$ cat src/rtl/p_keysch_inv_if.sv
// Bus between the decrypt key-schedule controller and p_keysch_inv.
// Master drives the serial key, the mode and the phase counter. Slave returns the round key and status.
interface p_keysch_inv_if;
    logic        data_in;
    logic [1:0]  data_rdy;
    logic [7:0]  counter;
    logic [63:0] key_out;
    logic        ff_done;
    logic        inv_done;

    modport master (
        output data_in, data_rdy, counter,
        input  key_out, ff_done, inv_done
    );

    modport slave (
        input  data_in, data_rdy, counter,
        output key_out, ff_done, inv_done
    );
endinterface

$ cat src/rtl/p_keysch_inv.sv
// Inverse SIMON key schedule: serial key load, NROUNDS-cycle fast-forward, then one backward step per qualified request.
// Latency: key_out is KY straight from the register. ff_done rises NROUNDS clocks after the first FFWD clock.
// Backpressure: none. A serial-load cycle always wins and aborts any operation in progress.
module p_keysch_inv #(
    parameter int NROUNDS = 68
) (
    input  logic           clk,
    input  logic           rst_n,
    p_keysch_inv_if.slave  bus
);
    typedef enum logic [1:0] {IDLE = 2'd0, FFWD = 2'd1, READY = 2'd2} state_t;

    localparam logic [6:0] LAST = 7'(NROUNDS - 1);

    state_t      state, state_nxt;
    logic [63:0] kx, ky, kx_nxt, ky_nxt;
    logic [6:0]  cnt, cnt_nxt;
    logic        ff_done_q, ff_nxt;
    logic        inv_done_q, inv_nxt;
    logic        unused_counter_hi;

    // Only counter[0] qualifies inverse steps.
    assign unused_counter_hi = ^bus.counter[7:1];

    function automatic logic [63:0] mix(input logic [63:0] x);
        return {x[2:0], x[63:3]} ^ {x[3:0], x[63:4]};
    endfunction

    always_ff @(posedge clk or negedge rst_n) begin
        if (!rst_n) begin
            state      <= IDLE;
            kx         <= '0;
            ky         <= '0;
            cnt        <= '0;
            ff_done_q  <= 1'b0;
            inv_done_q <= 1'b0;
        end else begin
            state      <= state_nxt;
            kx         <= kx_nxt;
            ky         <= ky_nxt;
            cnt        <= cnt_nxt;
            ff_done_q  <= ff_nxt;
            inv_done_q <= inv_nxt;
        end
    end

    always_comb begin
        state_nxt = state;
        kx_nxt    = kx;
        ky_nxt    = ky;
        cnt_nxt   = cnt;
        ff_nxt    = ff_done_q;
        inv_nxt   = inv_done_q;
        if (bus.data_rdy == 2'd2) begin
            // The first bit shifted in settles in KY[0], the last one in KX[63].
            {kx_nxt, ky_nxt} = {bus.data_in, kx, ky[63:1]};
            state_nxt = IDLE;
            cnt_nxt   = '0;
            ff_nxt    = 1'b0;
            inv_nxt   = 1'b0;
        end else begin
            case (state)
                IDLE: begin
                    if (bus.data_rdy == 2'd1) begin
                        state_nxt = FFWD;
                        cnt_nxt   = '0;
                    end
                end
                FFWD: begin
                    kx_nxt = ky ^ mix(kx);
                    ky_nxt = kx;
                    if (cnt == LAST) begin
                        state_nxt = READY;
                        cnt_nxt   = '0;
                        ff_nxt    = 1'b1;
                    end else begin
                        cnt_nxt = cnt + 7'd1;
                    end
                end
                READY: begin
                    if (bus.data_rdy == 2'd3 && bus.counter[0] && !inv_done_q) begin
                        kx_nxt  = ky;
                        ky_nxt  = kx ^ mix(ky);
                        cnt_nxt = cnt + 7'd1;
                        if (cnt == LAST) inv_nxt = 1'b1;
                    end
                end
                default: state_nxt = IDLE;
            endcase
        end
    end

    assign bus.key_out  = ky;
    assign bus.ff_done  = ff_done_q;
    assign bus.inv_done = inv_done_q;
endmodule

$ cat src/flat_wrapper.sv
// flat-port wrapper written by rule: the top's interface ports become plain ports
module p_keysch_inv_flat 
#(
    parameter int NROUNDS = 68
)
  (clk, rst_n, bus_data_in, bus_data_rdy, bus_counter, bus_key_out, bus_ff_done, bus_inv_done);
  p_keysch_inv_if bus_i ();
  input  logic clk;
  input  logic rst_n;
  input wire logic [$bits(bus_i.data_in)-1:0] bus_data_in;
  input wire logic [$bits(bus_i.data_rdy)-1:0] bus_data_rdy;
  input wire logic [$bits(bus_i.counter)-1:0] bus_counter;
  output wire logic [$bits(bus_i.key_out)-1:0] bus_key_out;
  output wire logic [$bits(bus_i.ff_done)-1:0] bus_ff_done;
  output wire logic [$bits(bus_i.inv_done)-1:0] bus_inv_done;
  assign bus_i.data_in = bus_data_in;
  assign bus_i.data_rdy = bus_data_rdy;
  assign bus_i.counter = bus_counter;
  assign bus_key_out = bus_i.key_out;
  assign bus_ff_done = bus_i.ff_done;
  assign bus_inv_done = bus_i.inv_done;
  p_keysch_inv #(.NROUNDS(NROUNDS)) u_core (.clk(clk), .rst_n(rst_n), .bus(bus_i));
endmodule
$ cat config.mk
export PLATFORM = ihp-sg13g2
export DESIGN_NAME = p_keysch_inv_flat
export DESIGN_NICKNAME = d
export VERILOG_FILES = /design/src/rtl/p_keysch_inv_if.sv /design/src/rtl/p_keysch_inv.sv /design/src/flat_wrapper.sv
export SDC_FILE = /design/constraint.sdc
export NUM_CORES = 1
export LEC_CHECK = 0
export BUFFER_PORTS_ARGS = -buffer_cell sg13g2_buf_2
export CAP_MARGIN = 15
export CORE_MARGIN = 22
export CORE_UTILIZATION = 65
export CTS_CLUSTER_SIZE = 6
export DETAILED_ROUTE_END_ITERATION = 16
export PLACE_DENSITY = 0.87
export SLEW_MARGIN = 20
export SYNTH_ARGS = -nofsm -noshare
export SYNTH_HDL_FRONTEND = slang
export SYNTH_SLANG_ARGS = --single-unit
$ cat constraint.sdc
create_clock -name clk -period 2.4 [get_ports clk]
set_input_delay 0.36 -clock clk [delete_from_list [all_inputs] [get_ports clk]]
set_output_delay 0.36 -clock clk [all_outputs]
set_load 0.03 [all_outputs]
$ cat ihp-sg13g2_excerpts/config.mk
# Some lines of ihp-sg13g2/config.mk
# A value set with ?= is a default, which the design's own settings replace.
export DONT_USE_CELLS += \
sg13g2_lgcp_1 \
sg13g2_sighold \
sg13g2_slgcp_1 \
sg13g2_dfrbp_2
export IO_PLACER_V ?= Metal2
export IO_PLACER_H ?= Metal3
export CORE_MARGIN ?= 17.5
export PLACE_DENSITY ?= 0.65
export MIN_ROUTING_LAYER    ?= Metal2
export MAX_ROUTING_LAYER    ?= Metal5
$ cat ihp-sg13g2_excerpts/tech.lef
# Some lines of ihp-sg13g2/lef/sg13g2_tech.lef
LAYER Metal1
  TYPE ROUTING ;
  DIRECTION HORIZONTAL ;
  PITCH 0.42 ;
  WIDTH 0.16 ;
END Metal1
LAYER Metal2
  TYPE ROUTING ;
  DIRECTION VERTICAL ;
  PITCH 0.48 ;
  WIDTH 0.20 ;
END Metal2
LAYER Metal3
  TYPE ROUTING ;
  DIRECTION HORIZONTAL ;
  PITCH 0.42 ;
  WIDTH 0.20 ;
END Metal3
LAYER Metal4
  TYPE ROUTING ;
  DIRECTION VERTICAL ;
  PITCH 0.48 ;
  WIDTH 0.20 ;
END Metal4
LAYER Metal5
  TYPE ROUTING ;
  DIRECTION HORIZONTAL ;
  PITCH 0.42 ;
  WIDTH 0.20 ;
END Metal5
# Some lines of ihp-sg13g2/lef/sg13g2_stdcell.lef
SITE CoreSite
  CLASS CORE ;
  SIZE 0.48 BY 3.78 ;
END CoreSite
$ cat ihp-sg13g2_excerpts/setRC.tcl
# Some lines of ihp-sg13g2/setRC.tcl
# kohm/um and pF/um, for estimates until the routed wires are extracted.
set_layer_rc -layer Metal2 -resistance 2.53519E-03 -capacitance 1.69121E-04
set_layer_rc -layer Metal3 -resistance 1.54329E-03 -capacitance 1.82832E-04
set_layer_rc -layer Metal4 -resistance 6.31424E-04 -capacitance 1.66454E-04
set_layer_rc -layer Metal5 -resistance 6.84051E-04 -capacitance 8.57431E-05
set_wire_rc -signal -resistance 2.07259E-03 -capacitance 1.73072E-04
set_wire_rc -clock -resistance 2.48603E-03 -capacitance 1.44812E-04
$ cat ihp-sg13g2_excerpts/cells.lib
/* Excerpt of the cell library that the flow read, with its values unchanged. Cells: for some kinds
   of gate, the type with the most total area after synthesis (run 1). It also covers part of the
   worst setup path after synthesis (run 1). Delay tables are given for some arcs of that path. Of
   an arc's conditions, only those that set its delay on the path are kept. Everything else is left
   out. */
/* ihp-sg13g2/lib/sg13g2_stdcell_typ_1p20V_25C.lib */
library (sg13g2_stdcell_typ_1p20V_25C) {
  delay_model : table_lookup;
  capacitive_load_unit (1,pf);
  leakage_power_unit : "1pW";
  time_unit : "1ns";
  voltage_unit : "1V";
  nom_temperature : 25;
  nom_voltage : 1.2;
  operating_conditions (sg13g2_stdcell_typ_1p20V_25C) {
    process : 1;
    temperature : 25;
    voltage : 1.2;
  }
  lu_table_template (TIMING_DELAY_7x7ds1) {
    variable_1 : input_net_transition;
    variable_2 : total_output_net_capacitance;
  }
  cell (sg13g2_a221oi_1) {
    area : 14.5152;
    cell_leakage_power : 157.856;
    pin (Y) {
      direction : "output";
      function : "!((A1*A2)+(B1*B2)+C1)";
      timing () {
        related_pin : "C1";
        timing_sense : negative_unate;
        timing_type : combinational;
        when : "(!A1 * !A2 * B1 * !B2)";
        cell_fall (TIMING_DELAY_7x7ds1) {
          index_1 ("0.0186, 0.0966, 0.174, 0.3294, 0.6408, 1.263, 2.5074");
          index_2 ("0.001, 0.0234, 0.039, 0.0648, 0.108, 0.18, 0.3");
          values ( \
            "0.0251661, 0.0766591, 0.111326, 0.168722, 0.264718, 0.424709, 0.691215", \
            "0.0502462, 0.123242, 0.160686, 0.219104, 0.315089, 0.474931, 0.74202", \
            "0.0637931, 0.158347, 0.202122, 0.265656, 0.364101, 0.52419, 0.790467", \
            "0.0815354, 0.211204, 0.267073, 0.344023, 0.454387, 0.620766, 0.887927", \
            "0.104704, 0.288325, 0.364567, 0.465874, 0.603414, 0.796157, 1.0811", \
            "0.132301, 0.394867, 0.504128, 0.643297, 0.830224, 1.07615, 1.41609", \
            "0.161733, 0.529665, 0.689672, 0.893531, 1.15271, 1.49212, 1.93593" \
          );
        }
      }
    }
    pin (A1) {
      direction : "input";
      capacitance : 0.00296655;
    }
    pin (A2) {
      direction : "input";
      capacitance : 0.00300247;
    }
    pin (B1) {
      direction : "input";
      capacitance : 0.00292453;
    }
    pin (B2) {
      direction : "input";
      capacitance : 0.00302059;
    }
    pin (C1) {
      direction : "input";
      capacitance : 0.0028559;
    }
  }
  cell (sg13g2_buf_2) {
    area : 9.072;
    pin (X) {
      direction : "output";
      function : "A";
      timing () {
        related_pin : "A";
        timing_sense : positive_unate;
        timing_type : combinational;
        cell_fall (TIMING_DELAY_7x7ds1) {
          index_1 ("0.0186, 0.0966, 0.174, 0.3294, 0.6408, 1.263, 2.5074");
          index_2 ("0.001, 0.0468, 0.078, 0.1296, 0.216, 0.36, 0.6");
          values ( \
            "0.0610477, 0.122568, 0.157706, 0.215185, 0.311077, 0.470558, 0.736255", \
            "0.0973287, 0.160149, 0.195372, 0.252816, 0.348678, 0.508213, 0.773823", \
            "0.121182, 0.185907, 0.221283, 0.278717, 0.374545, 0.533945, 0.799671", \
            "0.154834, 0.224317, 0.259635, 0.317004, 0.4127, 0.572011, 0.837483", \
            "0.200369, 0.278554, 0.314848, 0.371552, 0.466412, 0.625818, 0.890958", \
            "0.25536, 0.348347, 0.386094, 0.442896, 0.537948, 0.696205, 0.961124", \
            "0.323575, 0.436744, 0.478766, 0.539276, 0.635419, 0.794093, 1.05872" \
          );
        }
      }
    }
    pin (A) {
      direction : "input";
      capacitance : 0.00261926;
    }
  }
  cell (sg13g2_dfrbpq_1) {
    area : 48.9888;
    cell_leakage_power : 510.516;
    pin (Q) {
      direction : "output";
      function : "IQ";
    }
    pin (CLK) {
      direction : "input";
      capacitance : 0.00276968;
    }
    pin (D) {
      direction : "input";
      capacitance : 0.00141962;
    }
    pin (RESET_B) {
      direction : "input";
      capacitance : 0.00508666;
    }
    ff (IQ,IQN) {
      clear : "RESET_B'";
      clocked_on : "CLK";
      next_state : "D";
    }
  }
  cell (sg13g2_nor2_1) {
    area : 7.2576;
    cell_leakage_power : 82.9235;
    pin (Y) {
      direction : "output";
      function : "!(A+B)";
    }
    pin (A) {
      direction : "input";
      capacitance : 0.00304068;
    }
    pin (B) {
      direction : "input";
      capacitance : 0.00291906;
    }
  }
  cell (sg13g2_nor2b_1) {
    area : 9.072;
    pin (Y) {
      direction : "output";
      function : "!(A+!B_N)";
      timing () {
        related_pin : "B_N";
        timing_sense : positive_unate;
        timing_type : combinational;
        cell_rise (TIMING_DELAY_7x7ds1) {
          index_1 ("0.0186, 0.0966, 0.174, 0.3294, 0.6408, 1.263, 2.5074");
          index_2 ("0.001, 0.0234, 0.039, 0.0648, 0.108, 0.18, 0.3");
          values ( \
            "0.0718906, 0.203199, 0.292994, 0.441362, 0.689935, 1.10338, 1.79305", \
            "0.105429, 0.236985, 0.327056, 0.475574, 0.724119, 1.13847, 1.82787", \
            "0.126989, 0.258726, 0.348764, 0.49739, 0.746092, 1.15988, 1.85035", \
            "0.15766, 0.290193, 0.380441, 0.529099, 0.777586, 1.19165, 1.88131", \
            "0.199678, 0.335331, 0.425212, 0.574097, 0.822785, 1.23694, 1.92687", \
            "0.257633, 0.399417, 0.489182, 0.638048, 0.887326, 1.3009, 1.99071", \
            "0.33249, 0.488753, 0.578974, 0.728364, 0.977157, 1.39116, 2.08124" \
          );
        }
      }
    }
    pin (A) {
      direction : "input";
      capacitance : 0.00292348;
    }
    pin (B_N) {
      direction : "input";
      capacitance : 0.00226593;
    }
  }
  cell (sg13g2_xnor2_1) {
    area : 14.5152;
    cell_leakage_power : 194.767;
    pin (Y) {
      direction : "output";
      function : "!(A^B)";
    }
    pin (A) {
      direction : "input";
      capacitance : 0.00562179;
    }
    pin (B) {
      direction : "input";
      capacitance : 0.00508831;
    }
  }
}
* Use of the excerpt's cells after synthesis (run 1)
** Instances and area
- dfrbpq_1 :: count 139, area 6809.4 sq um
- xnor2_1 :: count 257, area 3730.4 sq um
- nor2_1 :: count 263, area 1908.7 sq um
- a221oi_1 :: count 130, area 1887.0 sq um
- buf_2 :: count 17, area 154.2 sq um
- nor2b_1 :: count 3, area 27.2 sq um
- other types (19) :: count 361, area 3309.5 sq um
- all cells :: count 1170, area 17826.5 sq um

* Cell delays on the worst setup path before layout (run 1)
Ideal clock, no wire load.
** Start of the path
- Path type :: input -> register
- Input arrival :: 0.3600 ns
** Arc by arc
- buf_2 :: pins A->X, edges rise->rise, slew at the input 0.0000 ns, fanout 7, load 0.0202 pF, cell delay 0.0764 ns
- nor2b_1 :: pins B_N->Y, edges rise->rise, slew at the input 0.0517 ns, fanout 1, load 0.0027 pF, cell delay 0.0959 ns
- buf_2 :: pins A->X, edges rise->rise, slew at the input 0.0416 ns, fanout 9, load 0.0259 pF, cell delay 0.1053 ns
- a221oi_1 :: pins C1->Y, edges rise->fall, slew at the input 0.0639 ns, fanout 1, load 0.0026 pF, cell delay 0.0442 ns
- buf_2 :: pins A->X, edges fall->fall, slew at the input 0.0672 ns, fanout 2, load 0.0252 pF, cell delay 0.1166 ns
- buf_16 :: pins A->X, edges fall->fall, slew at the input 0.0518 ns, fanout 10, load 0.1676 pF, cell delay 0.1088 ns
- buf_16 :: pins A->X, edges fall->fall, slew at the input 0.0476 ns, fanout 10, load 0.0293 pF, cell delay 0.0820 ns
- a221oi_1 :: pins B1->Y, edges fall->rise, slew at the input 0.0225 ns, fanout 1, load 0.0014 pF, cell delay 0.1004 ns
** End of the path
- Arrival :: 1.0896 ns
- Data required time :: 2.2618 ns
- Slack :: 1.1722 ns

==> results of run 1 <==
==> power groups by stage <==
stage          clock network, mW  logic (mW)  registers (mW)
3_3_place_gp                   0        4.26            5.90
5_1_grt                     2.97        4.96            6.08
6_report                    2.84        4.52            5.94
3_5_place_dp                   0        4.44            5.95
4_1_cts                     2.85        4.53            5.93
2_1_floorplan                  0        4.38            5.28
==> cell families after synthesis <==
kind of cell | after synthesis | synth area share [%]
AO/OA/AOI/OAI | 146 | 11.5
XOR/XNOR | 257 | 20.9
buffers and inverters | 327 | 16.3
flip-flops | 139 | 38.2
multiplexers | 5 | 0.509
AND/OR/NAND/NOR | 296 | 12.5
==> sequential cells by signal, indices dropped and copies added, names as in the netlist <==
register             count
u_core.bus.key_out      64
u_core.bus.inv_done      1
u_core.cnt               7
u_core.bus.ff_done       1
u_core.state             2
u_core.kx               64
==> worst max-delay path: stages, from the launching register on <==
cell and delay [ns]:
dfrbpq_1 0.27, nor2b_2 0.21, nand3_1 0.14, a221oi_1 0.34, buf_1 0.23, buf_1 0.19
buf_1 0.19, a221oi_1 0.11
==> stage by stage <==
step / std cells / hold WS (ns)
after floorplan: 1170 / 0.311
after global placement: 1159 / 0.285
after detailed placement: 1159 / 0.295
after CTS: 1219 / 0.174
after global routing: 1219 / 0.172
final: 1219 / 0.201
==> layer usage <==
| metal | wire length [um] | part of all wire, % |
|---|---|---|
| Metal2 | 16900 | 54 |
| Metal3 | 12800 | 41 |
| Metal4 | 1510 | 4.8 |
| Metal5 | 24 | 0.077 |
==> cell usage after synthesis, types with 4 or more instances <==
cell	n	share of area, %
a21o_1	5	0.36
a21oi_1	11	0.56
a221oi_1	130	11
and2_1	5	0.25
and3_1	4	0.28
buf_1	145	5.9
buf_16	12	3.1
buf_2	17	0.87
buf_8	17	2.2
dfrbpq_1	139	38
inv_1	134	4.1
mux2_1	5	0.51
nand2_1	6	0.24
nand4_1	4	0.24
nor2_1	263	11
xnor2_1	257	21
==> layout by cell type, fill, tap and decap left out <==
cell type and n:
a221oi_1 130, and2_1 5, mux2_1 5, inv_1 145, buf_8 33, nor2b_1 3
nor3_1 2, buf_1 108, nand2_1 6, a21oi_1 11, nand2b_1 3, nand4_1 4
nor4_1 1, nor2_1 263, a21o_1 5, buf_2 74, xnor2_1 257, buf_16 16
and3_1 4, nor2b_2 1, dfrbpq_1 139, and4_1 1, or4_1 1, nand3_1 2
==> cell type report <==
| type | count | area, um^2 |
|---|---|---|
| fillers | 1190 | 8170 |
| multi-input cells | 704 | 8110 |
| flip-flops and latches | 139 | 6810 |
| clock buffers | 49 | 1500 |
| repair buffers | 182 | 1460 |
| inverters | 134 | 729 |
| clock inverters | 11 | 59.9 |
==> worst min path at each step <==
stage          cells past startpoint            endpoint          startpoint  slack [ns]
4_1_cts                            3       u_core.kx[63]         bus_data_in        0.17
3_5_place_dp                       2  u_core.bus.ff_done  u_core.bus.ff_done        0.29
6_report                           3       u_core.kx[63]         bus_data_in        0.20
2_1_floorplan                      2     u_core.state[0]     u_core.state[1]        0.31
5_1_grt                            3       u_core.kx[63]         bus_data_in        0.17
3_3_place_gp                       2  u_core.bus.ff_done  u_core.bus.ff_done        0.28
==> metrics.md, run 1 <==
| Metric | Value |
|---|---|
| Status | complete, but fails checks |
| Failing checks | fanout limit |
| Clock Sinks | between 100 and 150 |
| Synth Instances | 1170 |
| Post-Synthesis Net Count | 1183 |
| Post-DR vias/cell | 6.34 |
| DIE AREA | about 44000 um^2 |
| Total Power | roughly 13 mW |
| Tightest Pin Transition | 0.480 ns |
| Finished Cell Area | 18700 um^2 |
| Die width | approximately 210 um |
| Port buffer count | 71 |
| Net Switching | 4.45 mW |
| Fmax | 549 MHz |
| Final Core Density | 69.5% |
| Syn Area/Cell | 15.2 um^2 |
| Max_cap viols | 0 |
| Resized cells post-CTS | 0 |
| Layout area overhead | 4.70% |
| Worst Slack Setup Final | 0.578 ns |
| Fin Clk Skew | approximately 0.0094 ns |
| Main synth FF type | dfrbpq_1 |
| Internal Power | 8.85 mW |
| CP max FO | 8 |
| Setup Fix Bufs, Post-CTS | 0 |
| Via Count | 7731 |
| TNS Setup | 0 ns |
| Clock power frac | 21.4% |
| CTS tree | done |
| Unrepaired setup endpoints after global routing | no |
| Fin. max-slew vios | 0 |
| N_taps | 0 |
| Diode count | 0 |
| First-pass detailed-route iteration total | 6 |
| Cells on worst reg2reg path | 7 |
| Initial core utilization | 66.4% |
| Slew Limit Headroom | between 80% and 90% |
| Setup Viol. Count Final | 0 |
| CP endpoint kind | register |
| GRT Metal3 Usage | 13.5% |
| WL/cell | ~26 um |
| Root buf cell | buf_8 |
| Post-DP Area | ~17000 um^2 |
| Grt Metal4 use | 0.321% |
| Post-Route WL | roughly 31 mm |
| CTS H-Tree Depth | 5 |
| Max Root-Sink Buffers | 3 |
| Static Leak | 652 nW |
| Worst setup path startpoint | u_core.state[1] |
| DR iter-0 viols | 609 |
| Register area share after synthesis | between 30% and 40% |
| Synth Register Bits | between 100 and 150 |
| Post-synth cell types | 25 |
| Reg power frac | 44.6% |
| Share of cells above drive strength 1 | 10.2% |
| Max-fanout violation count | 1 |
| Antenna Nets Post-Route | 0 |
| I/O pin total | 79 |
| Worst slack at placement | ~0.58 ns |
| Peak VDD IR | 6.44 mV |
| Worst Hold Class | in -> reg |
| Core region area | 26800 um^2 |
| Global-route usage over all layers | 9.50% |
| Dpl hpwl | 22.7 mm |
| Worst-path clk slew | 0.03 ns |
| Critical register-to-register path endpoint | u_core.bus.key_out[21] |
| Final period utilization | 75.9% |
| WP data required | 2.63 ns |
| Initial antenna violation count | 0 |
| Final Hold Vio Count | 0 |
| Worst EP arrival | approximately 2.1 ns |
| RePlAce Congestion | 0.515 |
| Yosys warns | 1 |
| Largest net degree at the start of global routing | 17 |
| Mapped Area | ~18000 um^2 |
| Rows | 43 |
| CTS buffer count | 49 |
| RR Startpoint | u_core.state[1] |
| Crit path launch type | register |
| Fin nets | around 1200 |
| Internal reg-to-reg setup slack | 0.58 ns |
| Critical path class | reg -> reg |
| DRC violations left | 0 |
| GR Util Metal2 | 25.6% |
| Clock Latency Late Sink | around 0.37 ns |
| Vias in the first global route | 7626 |
| GR peak layer | Metal2 |
| Global route overflow | 0 |
| Last element of the critical path | u_core.bus.key_out[21] |
| Logic pwr share | 34.0% |
| Sw Ratio | 33.5% |
| Global-route wire length before repair | roughly 50 mm |
| Final Critical Period | between 1.5 and 2 ns |
| Power per Cell Area | 713 nW/um^2 |
| Die Y | 210 um |
| Hold-fix buffers, CTS | 0 |
Note: power is estimated with default switching activity, not from simulation.
==> run 2, diff against run 1 <==
--- a/config.mk
+++ b/config.mk
@@ -8,10 +8,10 @@
 export BUFFER_PORTS_ARGS = -buffer_cell sg13g2_buf_2
 export CAP_MARGIN = 15
 export CORE_MARGIN = 22
-export CORE_UTILIZATION = 65
+export CORE_UTILIZATION = 56
 export CTS_CLUSTER_SIZE = 6
 export DETAILED_ROUTE_END_ITERATION = 16
-export PLACE_DENSITY = 0.87
+export PLACE_DENSITY = 0.79
 export SLEW_MARGIN = 20
 export SYNTH_ARGS = -nofsm -noshare
 export SYNTH_HDL_FRONTEND = slang
==> constraint.sdc (replaced) <==
create_clock -name clk -period 1.54 [get_ports clk]
set_input_delay 0.231 -clock clk [delete_from_list [all_inputs] [get_ports clk]]
set_output_delay 0.231 -clock clk [all_outputs]
set_load 0.03 [all_outputs]
==> run 2 against run 1 <==
The run still ends with fanout limit unresolved; critical path type unchanged; design area up 1.9%; largest cell class unchanged; die area up 13%; critical path depth up 1; first-iteration DRC count down 19%.
==> metrics.md, run 2 (synthesized netlist as in run 1, its figures left out) <==
| Metric | Value |
|---|---|
| Status | complete, but fails checks |
| Failing checks | fanout limit |
| Worst EP arrival | 1.65 ns (-0.41 ns) |
| Die width | 222 um (+6.1%) |
| WL/cell | 25.1 um (-2.1%) |
| Share of cells above drive strength 1 | 13.1% (+2.9 points) |
| Worst Hold Class | in -> reg |
| Internal reg-to-reg setup slack | 0.13 ns (-0.45 ns) |
| Unrepaired setup endpoints after global routing | no |
| Fin nets | 1239 (+1.3%) |
| Cells on worst reg2reg path | 8 (+1) |
| Port buffer count | 71 (unchanged) |
| Post-DR vias/cell | 6.06 (-4.5%) |
| CP max FO | 8 (unchanged) |
| Die Y | 222 um (+6.1%) |
| Rows | 47 (+9.3%) |
| Power per Cell Area | 1090 nW/um^2 (+53%) |
| Hold Path Sink | u_core.bus.inv_done |
| Worst-path clk slew | 0.03 ns (about the same) |
| Critical register-to-register path endpoint | u_core.kx[15] |
| Hold path depth | 3 (unchanged) |
| DR iter-0 viols | 494 (-19%) |
| Internal Power | 13.9 mW (+57%) |
| Final period utilization | 91.8% (+16 points) |
| Crit path launch type | register |
| Max Root-Sink Buffers | 3 (unchanged) |
| CP endpoint kind | register |
| TNS Setup | 0 ns (unchanged) |
| Core region area | 31600 um^2 (+18%) |
| Post-DP Area | 17400 um^2 (+1.5%) |
| Clock power frac | 21.4% (about the same) |
| Clock Sinks | 139 (unchanged) |
| Vias in the first global route | 7587 (-0.51%) |
| N_taps | 0 (unchanged) |
| Tightest Pin Transition | 0.267 ns (-0.213 ns) |
| Slew Limit Headroom | 89.3% (+8.5 points) |
| First-pass detailed-route iteration total | 4 (-2) |
| CTS buffer count | 49 (unchanged) |
| DRC violations left | 0 (unchanged) |
| DIE AREA | 49500 um^2 (+13%) |
| I/O pin total | 79 (unchanged) |
| Via Count | 7478 (-3.3%) |
| Fin. max-slew vios | 0 (unchanged) |
| Final Hold Vio Count | 0 (unchanged) |
| Fin Clk Skew | 0.0298 ns (+0.0203 ns) |
| RePlAce Congestion | 0.491 (-4.5%) |
| Logic pwr share | 34.1% (about the same) |
| Initial core utilization | 56.3% (-10 points) |
| WP data required | 1.78 ns (-0.85 ns) |
| Critical path class | reg -> reg |
| Layout area overhead | 6.68% |
| Setup Viol. Count Final | 0 (unchanged) |
| Largest net degree at the start of global routing | 17 (unchanged) |
| Dpl hpwl | 23.3 mm (+2.4%) |
| Net Switching | 6.81 mW (+53%) |
| Sw Ratio | 32.8% (-0.61 points) |
| CTS tree | done |
| Post-Route WL | 31.0 mm (-0.81%) |
| Worst setup path startpoint | u_core.state[1] |
| Antenna Nets Post-Route | 0 (unchanged) |
| Clock Latency Late Sink | 0.39 ns (+0.02 ns) |
| Final Critical Period | 1.41 ns (-0.409 ns) |
| Max_cap viols | 0 (unchanged) |
| Fmax | 708 MHz (+29%) |
| RR Startpoint | u_core.state[1] |
| Commonest non-fill, non-tap cell in the layout | nor2_1 |
| Filler cell count | 1621 (+36%) |
| Global-route wire length before repair | 50.0 mm (-1.2%) |
| CTS H-Tree Depth | 5 (unchanged) |
| Diode count | 0 (unchanged) |
| Global route overflow | 0 (unchanged) |
| Most frequent cells in the layout | nor2_1 (263), xnor2_1 (257), inv_1 (145) |
| Initial antenna violation count | 0 (unchanged) |
| Peak VDD IR | 17.9 mV (+180%) |
| Min-delay src | bus_data_rdy[1] |
| Root buf cell | buf_8 |
| Static Leak | 921 nW (+41%) |
| Max-fanout violation count | 1 (unchanged) |
| Global-route usage over all layers | 8.59% (-0.91 points) |
| Finished Cell Area | 19000 um^2 (+1.9%) |
| Reg power frac | 44.6% (about the same) |
run 2: changes by cell type in the layout (fill, tap and decap cells not counted):
cell / before / now
a21o_1: 5 / 4
a21o_2: 0 / 1
and2_1: 5 / 4
and2_2: 0 / 1
buf_1: 108 / 85
buf_2: 74 / 91
buf_4: 0 / 15
buf_8: 33 / 37
dlygate4sd3_1: 0 / 3
run 2: worst max-delay path, stage by stage, from the launching register on:
cell      delay, ns
dfrbpq_1       0.18
buf_4          0.09
nand2b_1       0.11
and2_2         0.12
a221oi_1       0.24
buf_4          0.20
buf_8          0.09
buf_2          0.13
a221oi_1       0.10
run 2: power groups by stage:
stage | combinational, mW | sequential, mW | clock (mW)
after global placement | 6.76 | 9.23 | 0
after CTS | 7.07 | 9.26 | 4.46
after detailed placement | 7.00 | 9.28 | 0
after global routing | 7.74 | 9.51 | 4.68
after floorplan | 6.83 | 8.23 | 0
final | 7.06 | 9.24 | 4.43
run 2: per-layer routing:
layer	GRT usage [%]	routed length, um
Metal3	12.8	13100
Metal2	22.5	16900
Metal4	0.145	1100
Metal5	0	0
run 2: per-stage QoR:
stage	hold WS [ns]	instances	total power, mW	utilization [%]	worst slack [ns]
floorplan	0.311	1170	15.1	-	0.394
global placement	0.289	1172	16.0	54.9	0.0935
detailed placement	0.304	1172	16.3	54.9	0.0734
CTS	0.0235	1232	20.8	59.8	0.00446
global route	0.00568	1235	21.9	60.1	0.00349
finish	0.0807	1235	20.7	60.1	0.127
run 2: how the worst max path moves through the flow:
stage               slack, ns                     end  cells past startpoint
floorplan                0.39   u_core.bus.key_out[0]                      9
global placement         0.09  u_core.bus.key_out[17]                      8
detailed placement       0.07  u_core.bus.key_out[17]                      8
CTS                     0.004           u_core.kx[22]                      8
global route            0.003           u_core.kx[22]                      8
finish                   0.13           u_core.kx[15]                      8
run 2: cell type report:
type                       instances  area (um^2)  share of cell area (%)
timing repair buffer             198         1800                    9.48
clock inverter                    11         59.9                   0.315
clock buffer                      49         1500                    7.91
inverter                         134          729                    3.84
sequential                       139         6810                    35.8
multi-input combinational        704         8110                    42.6
run 2: timing repair:
item                                    4_1_cts  5_1_grt
hold buffers                                  0        3
resized for setup                             1       14
hold endpoints to repair                      0        3
setup buffers                                 0        0
endpoints found under the setup margin       10       75
pin swaps                                     1        2
